===== config.mk =====
export PLATFORM = asap7
export DESIGN_NAME = simon_autoplayer
export DESIGN_NICKNAME = d
export VERILOG_FILES = /design/src/rtl/simon_autoplayer.sv
export SDC_FILE = /design/constraint.sdc
export NUM_CORES = 1
export LEC_CHECK = 0
export BUFFER_PORTS_ARGS = -buffer_cell BUFx2_ASAP7_75t_R
export CORE_AREA = 1 1 14.7 28.4
export CORNER = BC
export CTS_CLUSTER_DIAMETER = 5
export DETAILED_ROUTE_END_ITERATION = 12
export DIE_AREA = 0 0 15.7 29.4
export PLACE_DENSITY = 0.81
export RECOVER_POWER = 50
export SLEW_MARGIN = 30
export SYNTH_ARGS = -nofsm -noshare
export SYNTH_HDL_FRONTEND = slang
export SYNTH_SLANG_ARGS = --single-unit

===== constraint.sdc =====
# times in ps, capacitances in fF
create_clock -name clk -period 295 [get_ports clk]
set_input_delay 29.5 -clock clk [delete_from_list [all_inputs] [get_ports clk]]
set_output_delay 29.5 -clock clk [all_outputs]
set_load 2 [all_outputs]

===== src/rtl/simon_autoplayer.sv =====
// simon_autoplayer: plays a Simon memory game on its own. Every game action is
// one pulse on pclk_o. Playback patterns are recorded into a 64-entry buffer
// and replayed in repeat mode. New guesses come from an 8-bit LFSR.
// Optional build macro SIMON_AUTOPLAYER_MISTAKE_EN adds the mistake_round
// input. In the round where rounds == mistake_round, the first repeat of that
// round is answered wrongly on purpose.
//
// state      | meaning
// -----------+------------------------------------------------------------
// IDLE       | waiting for start, no game in progress
// RESET_OP   | pulse op with game_rst_o held high for the whole op
// DECIDE     | one cycle: sample game LEDs, choose the next op
// INPUT_OP   | pulse op presenting a generated guess
// PLAY_OP    | pulse op stepping the game's playback (pattern recorded)
// REPEAT_OP  | pulse op presenting a recorded pattern back to the game
// END        | game over, outputs frozen until the next start
module simon_autoplayer #(
    parameter int SETUP_CYC  = 2,
    parameter int HIGH_CYC   = 2,
    parameter int SETTLE_CYC = 2,
    parameter int MAX_ROUNDS = 63
) (
    input  logic       clk,
    input  logic       rst,
    input  logic       start,
    input  logic       level_i,
    input  logic [2:0] mode_leds,
    input  logic [3:0] pattern_leds,
`ifdef SIMON_AUTOPLAYER_MISTAKE_EN
    input  logic [6:0] mistake_round,
`endif
    output logic       pclk_o,
    output logic       game_rst_o,
    output logic       level_o,
    output logic [3:0] pattern_o,
    output logic       busy,
    output logic       done,
    output logic       won,
    output logic       err,
    output logic [6:0] rounds
);
    typedef enum logic [2:0] {
        S_IDLE, S_RESET_OP, S_DECIDE, S_INPUT_OP, S_PLAY_OP, S_REPEAT_OP, S_END
    } state_t;
    typedef enum logic [1:0] {PH_SETUP, PH_HIGH, PH_SETTLE} phase_t;

    localparam logic [7:0] SETUP_LD  = 8'(SETUP_CYC - 1);
    localparam logic [7:0] HIGH_LD   = 8'(HIGH_CYC - 1);
    localparam logic [7:0] SETTLE_LD = 8'(SETTLE_CYC - 1);
    localparam logic [6:0] MAX_R     = 7'(MAX_ROUNDS);
    localparam logic [2:0] MODE_INPUT  = 3'b001;
    localparam logic [2:0] MODE_PLAY   = 3'b010;
    localparam logic [2:0] MODE_REPEAT = 3'b100;
    localparam logic [2:0] MODE_DONE   = 3'b111;

    state_t state, state_nxt, last_op;
    phase_t phase, phase_nxt;
    logic [7:0] tmr, tmr_nxt;
    logic [7:0] lfsr, lfsr_nxt;
    logic [6:0] play_idx, play_wr, rounds_inc;
    logic [5:0] rep_idx, rep_rd;
    logic [3:0] pat_mem [0:63];
    logic [3:0] gen_pat, rep_pat;
    logic in_op, first_play, first_rep;
    logic start_game, do_input, do_play, do_repeat, round_done, go_end, end_won, end_err;

    assign in_op = (state == S_RESET_OP) || (state == S_INPUT_OP) ||
                   (state == S_PLAY_OP) || (state == S_REPEAT_OP);
    assign pclk_o     = in_op && (phase == PH_HIGH);
    assign game_rst_o = (state == S_RESET_OP);

    assign lfsr_nxt   = {lfsr[6:0], lfsr[7] ^ lfsr[5] ^ lfsr[4] ^ lfsr[3]};
    assign gen_pat    = level_o ? (4'b0001 << lfsr_nxt[1:0]) : lfsr_nxt[3:0];
    assign first_play = (last_op != S_PLAY_OP);
    assign first_rep  = (last_op != S_REPEAT_OP);
    assign play_wr    = first_play ? 7'd0 : play_idx;
    assign rep_rd     = first_rep ? 6'd0 : rep_idx;
    assign rounds_inc = rounds + 7'd1;
`ifdef SIMON_AUTOPLAYER_MISTAKE_EN
    assign rep_pat = (first_rep && (rounds == mistake_round)) ? (pat_mem[0] ^ 4'b0001)
                                                              : pat_mem[rep_rd];
`else
    assign rep_pat = pat_mem[rep_rd];
`endif

    // Next state: pulse-op phase timer and the decision on sampled game LEDs
    always_comb begin
        state_nxt  = state;
        phase_nxt  = phase;
        tmr_nxt    = tmr;
        start_game = 1'b0;
        do_input   = 1'b0;
        do_play    = 1'b0;
        do_repeat  = 1'b0;
        round_done = 1'b0;
        go_end     = 1'b0;
        end_won    = 1'b0;
        end_err    = 1'b0;
        case (state)
            S_IDLE, S_END: begin
                if (start) begin
                    start_game = 1'b1;
                    state_nxt  = S_RESET_OP;
                    phase_nxt  = PH_SETUP;
                    tmr_nxt    = SETUP_LD;
                end
            end
            S_RESET_OP, S_INPUT_OP, S_PLAY_OP, S_REPEAT_OP: begin
                if (tmr != 8'd0) begin
                    tmr_nxt = tmr - 8'd1;
                end else begin
                    case (phase)
                        PH_SETUP: begin
                            phase_nxt = PH_HIGH;
                            tmr_nxt   = HIGH_LD;
                        end
                        PH_HIGH: begin
                            phase_nxt = PH_SETTLE;
                            tmr_nxt   = SETTLE_LD;
                        end
                        default: state_nxt = S_DECIDE;
                    endcase
                end
            end
            S_DECIDE: begin
                phase_nxt = PH_SETUP;
                tmr_nxt   = SETUP_LD;
                case (mode_leds)
                    MODE_INPUT: begin
                        round_done = (last_op == S_REPEAT_OP);
                        if (round_done && (rounds_inc == MAX_R)) begin
                            go_end    = 1'b1;
                            end_won   = 1'b1;
                            state_nxt = S_END;
                        end else begin
                            do_input  = 1'b1;
                            state_nxt = S_INPUT_OP;
                        end
                    end
                    MODE_PLAY: begin
                        // a full buffer with playback still running cannot be replayed
                        if (!first_play && (play_idx == 7'd64)) begin
                            go_end    = 1'b1;
                            end_err   = 1'b1;
                            state_nxt = S_END;
                        end else begin
                            do_play   = 1'b1;
                            state_nxt = S_PLAY_OP;
                        end
                    end
                    MODE_REPEAT: begin
                        do_repeat = 1'b1;
                        state_nxt = S_REPEAT_OP;
                    end
                    MODE_DONE: begin
                        go_end    = 1'b1;
                        state_nxt = S_END;
                    end
                    default: begin
                        go_end    = 1'b1;
                        end_err   = 1'b1;
                        state_nxt = S_END;
                    end
                endcase
            end
            default: state_nxt = S_IDLE;
        endcase
    end

    // State register; last_op remembers which op led into DECIDE
    always_ff @(posedge clk or posedge rst) begin
        if (rst) begin
            state   <= S_IDLE;
            phase   <= PH_SETUP;
            tmr     <= 8'd0;
            last_op <= S_IDLE;
        end else begin
            state <= state_nxt;
            phase <= phase_nxt;
            tmr   <= tmr_nxt;
            if (in_op) last_op <= state;
        end
    end

    // Game datapath: outputs, round count, generator and buffer indices
    always_ff @(posedge clk or posedge rst) begin
        if (rst) begin
            level_o   <= 1'b0;
            pattern_o <= 4'd0;
            busy      <= 1'b0;
            done      <= 1'b0;
            won       <= 1'b0;
            err       <= 1'b0;
            rounds    <= 7'd0;
            lfsr      <= 8'h01;
            play_idx  <= 7'd0;
            rep_idx   <= 6'd0;
        end else begin
            if (start_game) begin
                level_o   <= level_i;
                pattern_o <= 4'd0;
                busy      <= 1'b1;
                done      <= 1'b0;
                won       <= 1'b0;
                err       <= 1'b0;
                rounds    <= 7'd0;
                play_idx  <= 7'd0;
                rep_idx   <= 6'd0;
            end
            if (round_done) rounds <= rounds_inc;
            if (do_input) begin
                lfsr      <= lfsr_nxt;
                pattern_o <= gen_pat;
            end
            if (do_play) play_idx <= play_wr + 7'd1;
            if (do_repeat) begin
                pattern_o <= rep_pat;
                rep_idx   <= rep_rd + 6'd1;
            end
            if (go_end) begin
                busy <= 1'b0;
                done <= 1'b1;
                won  <= end_won;
                err  <= end_err;
            end
        end
    end

    // Playback buffer; contents are meaningless until written in a round
    always_ff @(posedge clk) begin
        if (do_play) pat_mem[play_wr[5:0]] <= pattern_leds;
    end
endmodule

# Word level (Yosys, flattened, before mapping)
# Memory sizes are Yosys's and may differ from the RTL's.
# Cells that the tools add are included.
# word_totals
register_bits	53
ramBits	256
in_bits	11
output_inout_bits	18
elab_cells	121
n_memories	1
# op_classes
add_sub_neg	4
eq_ne	21
n_shift	1
muxes	54
bitwise	3
reduce_logical	23
# mem_list
memory	words	width	rd	rd_clocked_by_memory_dff	wr	line_no	text
pat_mem	64	4	1	0	1	62	logic [3:0] pat_mem [0:63];
# ops
op	n
2-to-1 mux 7 bit	4
2-to-1 mux 1 bit	26
2-to-1 mux 8 bit	3
one-hot mux 8 bit (3 select lines)	1
== test 3 bit, second input constant	6
2-to-1 mux 6 bit	3
one-hot mux 3 bit (3 select lines)	2
2-to-1 mux 4 bit	4
adder 7 x 1 -> 7 bit, second input constant	2
2-to-1 mux 3 bit	4
inequality test 3 bit, second input constant	4
== test 3 x 2 -> 1 bit, second input constant	3
nonzero test 2 bit	4
nonzero test 8 bit	1
subtractor 8 x 1 -> 8 bit, second input constant	1
== test 7 x 6 -> 1 bit, second input constant	1
== test 7 bit, second input constant	1
adder 6 x 1 -> 6 bit, second input constant	1
== test 3 x 1 -> 1 bit, second input constant	2
2-to-1 mux 2 bit	3
inequality test 2 bit, second input constant	3
one-hot mux 2 bit (3 select lines)	1
AND reduction 3 bit	2
nonzero test 3 bit	2
other kinds (15)	22

# Depth between registers and ports, before layout
# Gate-level depths: netlist of the first run.
# logic_depth
word_depth	8
mapped_depth	11
depth_no_buf	7

# Least setup slack after synthesis of the first run
# OpenSTA, ideal clock, no wires.
# synth_path
path_type	register -> register
start	reg state[0]
end	mem pat_mem[20][1]
setup_ps	15.1
t_arrival_ps	243.6
required_time_ps	279.9
setup_slack_ps	36.3
path_stages_with_launch	10
path_buffers	2
cell_sequence	DFFASRHQNx1 > BUFx6f > NAND2x2 > OR5x1 > AOI211x1 > AND4x2 > BUFx12f > NAND2x2 > NAND2x1 > OA21x2
# synth_via
elab_chain_cells	4
# synth_lines
item	line_no	text
start: declaration	56	state_t state, state_nxt, last_op;
start signal: assignment	178	state <= state_nxt;
== test 3 x 2 -> 1 bit	99	case (state)
2-to-1 mux 1 bit	99	
2-to-1 mux 1 bit	231	if (do_play) pat_mem[play_wr[5:0]] <= pattern_leds;
2-to-1 mux 1 bit (not written as such)	231	
end: declaration	62	
# No other way between the ends.

# Final worst setup path of the first run
# layout_path
start	reg rep_idx[0]
end	reg pattern_o[1]
# layout_via
elab_chain_cells	3
# layout_lines
item	line_no	text
start: declaration	61	logic [5:0] rep_idx, rep_rd;
start signal: assignment	218	rep_idx <= rep_rd + 6'd1;
2-to-1 mux 6 bit	77	assign rep_rd = first_rep ? 6'd0 : rep_idx;
memory read (64 x 4 bit)	-	
2-to-1 mux 4 bit	216	if (do_repeat) begin
end signal: assignment	213	pattern_o <= gen_pat;
end signal: assignment	217	pattern_o <= rep_pat;
end: declaration	35	output logic [3:0] pattern_o,
# No other way between the ends.
# A chain may end at the register's enable or synchronous reset.

==> impl_metrics.ini, run 1 <==
[cts]
cts_buffer_depth = 3
cts_resized = 0
clk_pin_slew_ps = 16
ctsRootBufferMaster = BUFx8
cts_inserted_buffers = 22
htreeDepth = 1
cts.sinks = 309
clk_latency_ps = 72
postCtsHoldBufs = 10
post-cts-setup-buffers = 0
cts_tree = done

[critical_path]
critPathKind = register to register
worstPathRequired_ps = 347
crit_top_cell = AO32x1
arrival_ps = 342
cp_slowest_stage_delay_ps = 64
crit_path_start_kind = register
cpMaxStageDelayCell = DFFASRHQNx1
crit_chain = INVx1 > BUFx3 > AO21x1 > OAI21x1 > AO32x1 > AO211x2 > AO32x1 > AO31x2
critPathMaxFanout = 30
rrSetupSlack_ps = 5
end_kind = register
reg2reg_depth = 8

[placed_design]
numPortBuffers = 28
place_ws_ps = 17.69
hpwl_mm = 4.180
place_congestion = 0.6323

[timing]
tightest_slew_ps = 177.8
rsz0062_at_grt = false
slew_viol_final = 0
fin_worst_skew_ps = 8.951
layout_setup_ws_ps = 4.813
setup_viol = 0
hold_viol_final = 0
relSlewSlack = 0.4444
fmax_mhz = 3446
setup_tns_ps = 0
period_minus_slack_ps = 290.2
min_period_over_period = 0.9837

[synth]
synth-simple-area-share = 0.2497
synth_flop_cell = DFFHQNx1
netlist_area_um2 = 230.3
yosysWarnings = 1
synth_comb_area_leader = compound AO/OA/AOI/OAI gates
synth_compound_area_frac = 0.2717
postSynthAreaPerCell_um2 = 0.1319
ys_seq_area_frac = 0.4114
netlist-cell-type-count = 46
async_flop_share = 0.1715
synthCells = 1746
synth-seq-cells = 309
synthAdderAreaFrac = 0
synth_xor_area_frac = 0.005572

[final_layout]
finalNetCount = 1815
final_core_util = 0.6685
multi_input_area_um2 = 121.1
final_common_cell = DFFHQNx1
area_growth_pct = 8.161
n_fill_cell = 1833
layout_common_cells = DFFHQNx1 (256), NAND2x1 (228), OA21x2 (204)
seq_area_um2 = 94.74
drive_gt1_frac = 0.3035
antennaDiodeCount = 0

[detailed_routing]
first_iter_violations = 405
drc = 0
avgRoutedWirePerCell_um = 2.849
antenna_left = 0
vias_per_cell = 8.306
dr.pass1.iters = 6
finalWirelength_mm = 5.758
num_vias = 16790

[floorplanning]
core_um2 = 372.6
dieArea_um2 = 461.6
core.rowCount = 101
start_util = 0.6181
boundaryPins = 29
die_x_um = 15.70
dieHeight_um = 29.40

[global_route]
grt_pass1_vias = 14980
grt_first_pass_wirelength_mm = 8.544
grt_overflow = 0
grt_usage = 0.1475
grt_max_degree = 65

[power]
finalPower_mw = 3.145
combPwrFrac = 0.030
p_sw_mw = 0.8041
p_sw_frac = 0.2557
p_per_area_mw_per_mm2 = 12630
sequentialPowerShare = 0.483
p_leak_nw = 171.5
p_clk_frac = 0.486
vdd_drop_max_mv = 7.312
p_int_mw = 2.341

[status]
status = finished, final reports clean

[hold_path]
whs_path_depth = 3
holdCritPathClass = input port to register

[job]
cap_violations = 0
-- cells by family (layout without fill, tap and decap cells) --
group / Yosys count / after routing
AOI/OAI and AO/OA: 584 / 584
and+or+nand+nor: 625 / 625
buffers and inverters: 219 / 240
xor gates and xnor gates: 8 / 8
other: 1 / 53
DFF: 309 / 309
-- critical path, delay by kind of cell (launching register included) --
kind                   cells  cell delay (ps)
AOI/OAI and AO/OA          6              123
DFF                        1               64
buffers and inverters      2               75
-- sequential cells by signal, summed over array words and instances (netlist names), 2 cells and up --
register   count
state          3
pat_mem      256
rounds         7
rep_idx        6
play_idx       7
last_op        3
phase          2
lfsr           8
tmr            8
pattern_o      4
-- power by group through the flow --
| stage | Clock, mW | Combinational [mW] | Sequential [mW] |
|---|---|---|---|
| after floorplan | 0 | 0.0757 | 1.57 |
| after global placement | 0 | 0.0910 | 1.57 |
| after detailed placement | 0 | 0.0915 | 1.57 |
| after CTS | 1.52 | 0.0942 | 1.52 |
| after global routing | 1.57 | 0.0985 | 1.52 |
| final | 1.53 | 0.0950 | 1.52 |
-- cell usage after synthesis, types with 22 or more instances --
cell / n / area, µm²
AND2x2: 97 / 8.486
AND3x1: 44 / 3.849
AND4x1: 32 / 3.266
AO21x1: 198 / 17.32
AO221x1: 23 / 3.353
AOI21x1: 27 / 3.149
BUFx2: 123 / 8.967
DFFASRHQNx1: 53 / 20.09
DFFHQNx1: 256 / 74.65
INVx1: 83 / 3.630
NAND2x1: 224 / 19.60
NOR2x1: 106 / 9.273
OA211x2: 33 / 3.849
OA21x2: 204 / 20.82
OAI21x1: 32 / 3.732
OR2x2: 22 / 1.925
OR3x1: 32 / 2.799
-- area by class of cell --
| class | count | share of cell area |
|---|---|---|
| clock inverter | 14 | 0.01481 |
| clock buffer | 25 | 0.03056 |
| tap | 202 | 0.02365 |
| timing repair buffer | 117 | 0.04033 |
| inverter | 84 | 0.01481 |
| sequential | 309 | 0.3804 |
| multi-input combinational | 1217 | 0.4862 |
| tie | 53 | 0.009308 |
-- routing by layer --
layer	wire length (µm)	global-route usage	part of all wire
M5	355	0.06085	0.062
M3	3180	0.3448	0.55
M6	2	0	0.00035
M2	1653	0.2805	0.29
M7	3	0	0.00052
M4	563	0.02360	0.098
-- worst paths after layout --
check / endpoint / start
min reg2reg: pat_mem[63][3] / pat_mem[63][3]
min: pat_mem[55][0] / pattern_leds[0]
min in group asynchronous: state[2] / rst
max: pattern_o[1] / rep_idx[0]
max in group asynchronous: play_idx[3] / rst
max reg2reg: pattern_o[1] / rep_idx[0]
-- through the flow --
stage / instances / hold slack, ps / area (µm²)
finish: 2021 / 1.974 / 249.1
CTS: 2021 / 4.481 / 249.7
floorplan: 1798 / 33.26 / 232.6
global route: 2021 / 0.6236 / 249.1
detailed placement: 1972 / 35.17 / 237.7
global placement: 1972 / 35.34 / 237.7
Power figures use the tool's default switching activity.
==> run 2, diff against run 1 <==
Settings changed: ABC_AREA set to 1, CORE_AREA 1 1 14.7 28.4 to 1 1 15.2 29.5, DIE_AREA 0 0 15.7 29.4 to 0 0 16.2 30.5, PLACE_DENSITY 0.81 to 0.82.
==> impl_metrics.ini, run 2 <==
[global_route]
grt_first_pass_wirelength_mm = 8.107
grt_max_degree = 44
grt_usage = 0.1278
grt_overflow = 0
grt_pass1_vias = 15410

[cts]
cts_inserted_buffers = 29
clk_latency_ps = 79
cts_buffer_depth = 3
ctsRootBufferMaster = BUFx8
clk_pin_slew_ps = 13
cts_tree = done
cts.sinks = 309
htreeDepth = 1

[timing]
fmax_mhz = 3449
layout_setup_ws_ps = 5.060
setup_tns_ps = 0
min_period_over_period = 0.9828
holdWs_ps = 3.859
tightest_slew_ps = 128.2
hold_viol_final = 0
rsz0062_at_grt = false
relSlewSlack = 0.5994
setup_viol = 0
slew_viol_final = 0
period_minus_slack_ps = 289.9
fin_worst_skew_ps = 10.28

[final_layout]
area_growth_pct = 12.11
layout_common_cells = NOR2x1 (302), INVx1 (282), DFFHQNx1 (256)
finalNetCount = 2132
largest_reg_flops = 256
fin_area_um2 = 280.5
final_core_util = 0.6994
final_common_cell = NOR2x1
drive_gt1_frac = 0.1992
antennaDiodeCount = 0

[synth]
async_flop_share = 0.1715
synth.most_common_cell = NOR2x1
synth-seq-cells = 309
synthCells = 1989
yosys-top-cells-count = NOR2x1 (304), INVx1 (288), DFFHQNx1 (256), OAI21x1 (200), NAND2x1 (193)
postSynthAreaPerCell_um2 = 0.1258
synth_flop_cell = DFFHQNx1
synth_top_area_cell = DFFHQNx1
yosysTopAreaCellShare = 0.2984
netlist-cell-type-count = 43
netlist_top_cells_area = DFFHQNx1 (30%), NOR2x1 (11%), OAI21x1 (9.3%)
yosysWarnings = 1
netlist_area_um2 = 250.2
ys_seq_area_frac = 0.3786

[floorplanning]
core.rowCount = 105
dieArea_um2 = 494.1
die_x_um = 16.20
start_util = 0.6238
dieHeight_um = 30.50
boundaryPins = 29
core_um2 = 401.1

[power]
vdd_drop_max_mv = 7.856
p_leak_nw = 181.5
p_per_area_mw_per_mm2 = 16890

[job]
cap_violations = 0

[critical_path]
arrival_ps = 346
reg2reg_depth = 12
reg2reg_from = last_op[1]
startpoint = last_op[1]
end_kind = register
crit_path_start_kind = register
rrSetupSlack_ps = 5
r2r-end = pattern_o[1]
critPathMaxFanout = 38
worstPathRequired_ps = 351
critPathKind = register to register

[detailed_routing]
antenna_left = 0
dr.pass1.iters = 4
drc = 0
route.m3.wl_mm = 2.838
dr_wl_m4_um = 499
wirelength_m2_mm = 1.737
vias_per_cell = 7.179
first_iter_violations = 407
num_vias = 16900
avgRoutedWirePerCell_um = 2.214
finalWirelength_mm = 5.211

[placed_design]
numPortBuffers = 28
place_ws_ps = 14.36
hpwl_mm = 3.586
place_congestion = 0.5827
post_dp_cell_area_um2 = 262.7

[hold_path]
hold_path_end = rep_idx[5]
min_from = start
whs_path_depth = 4
holdCritPathClass = input port to register

[status]
status = finished, final reports clean
-- run 2: changes by cell type after synthesis, moves of 32 or more --
cell | before | now
OAI21x1 | 32 | 200
AOI21x1 | 27 | 91
AO21x1 | 198 | 150
NAND2x2 | 17 | 63
AO21x2 | 0 | 65
AND2x2 | 97 | 23
OA21x2 | 204 | 45
INVx1 | 83 | 288
NOR2x1 | 106 | 304
OA211x2 | 33 | 1
BUFx2 | 123 | 83
NAND3x1 | 3 | 43
-- run 2: routing by layer --
| metal | vias up | global-route usage | share of wire |
|---|---|---|---|
| M4 | 98 | 0.01598 | 0.096 |
| M3 | 968 | 0.2892 | 0.54 |
| M5 | 2 | 0.02662 | 0.025 |
| M7 | - | 0 | 0.0012 |
| M2 | 9255 | 0.2830 | 0.33 |
| M6 | 2 | 0 | 0 |
| M1 | 6574 | - | - |
-- run 2: cell families after synthesis --
kind of cell,synth area share
compound gates,0.2611
xor+xnor,0.008333
buf+inv,0.08059
flops,0.3786
other cells,0.0001748
simple gates,0.2711
-- run 2: worst max-delay path by stage --
stage / to / slack [ps] / cells past startpoint
after floorplan: pat_mem[40][3] / 39 / 12
after global placement: pattern_o[3] / 20 / 11
after CTS: pclk_o / 0.6 / 8
final: pattern_o[1] / 5 / 12
after detailed placement: pattern_o[3] / 14 / 11
after global routing: pat_mem[45][2] / 0.3 / 12
-- run 2: power breakdown --
group          total (mW)  leakage (nW)  switching, mW  internal (mW)
sequential           1.73          46.2         0.0770           1.65
clock                1.87          12.6          0.821           1.05
combinational        1.14           123          0.753          0.387
-- run 2: final cells by class --
type,count,area (µm²)
tap,210,6.124
tie,53,2.318
multi-input combinational,1290,135.2
timing repair buffer,137,12.92
inverter,301,13.72
clock buffer,34,9.958
fill,1948,120.6
sequential,309,94.74
clock inverter,20,5.526
-- run 2: critical path, cell delays in order, from the launching register on --
cell and delay (ps):
DFFASRHQNx1 52, INVx1 20, NOR3x2 25, NAND2x2 19, BUFx24 24, NOR2x1 20
OAI21x1 14, OAI21x1 10, NOR2x1 14, OAI21x1 10, NOR2x1 12, OAI21x1 8
AOI21x1 10
-- run 2: metrics by stage --
stage,cells,power [mW]
2_1_floorplan,2041,2.680
3_3_place_gp,2263,2.859
3_5_place_dp,2263,2.870
4_1_cts,2349,4.724
5_1_grt,2354,4.833
6_report,2354,4.737
-- run 2: repair_timing --
action                                  4_1_cts  5_1_grt
endpoints found under the setup margin        1        9
hold buffers                                 29        0
hold endpoints to repair                     78        0
gates resized for setup                       1        2
pin swaps                                     0        1
setup buffers                                 3        5
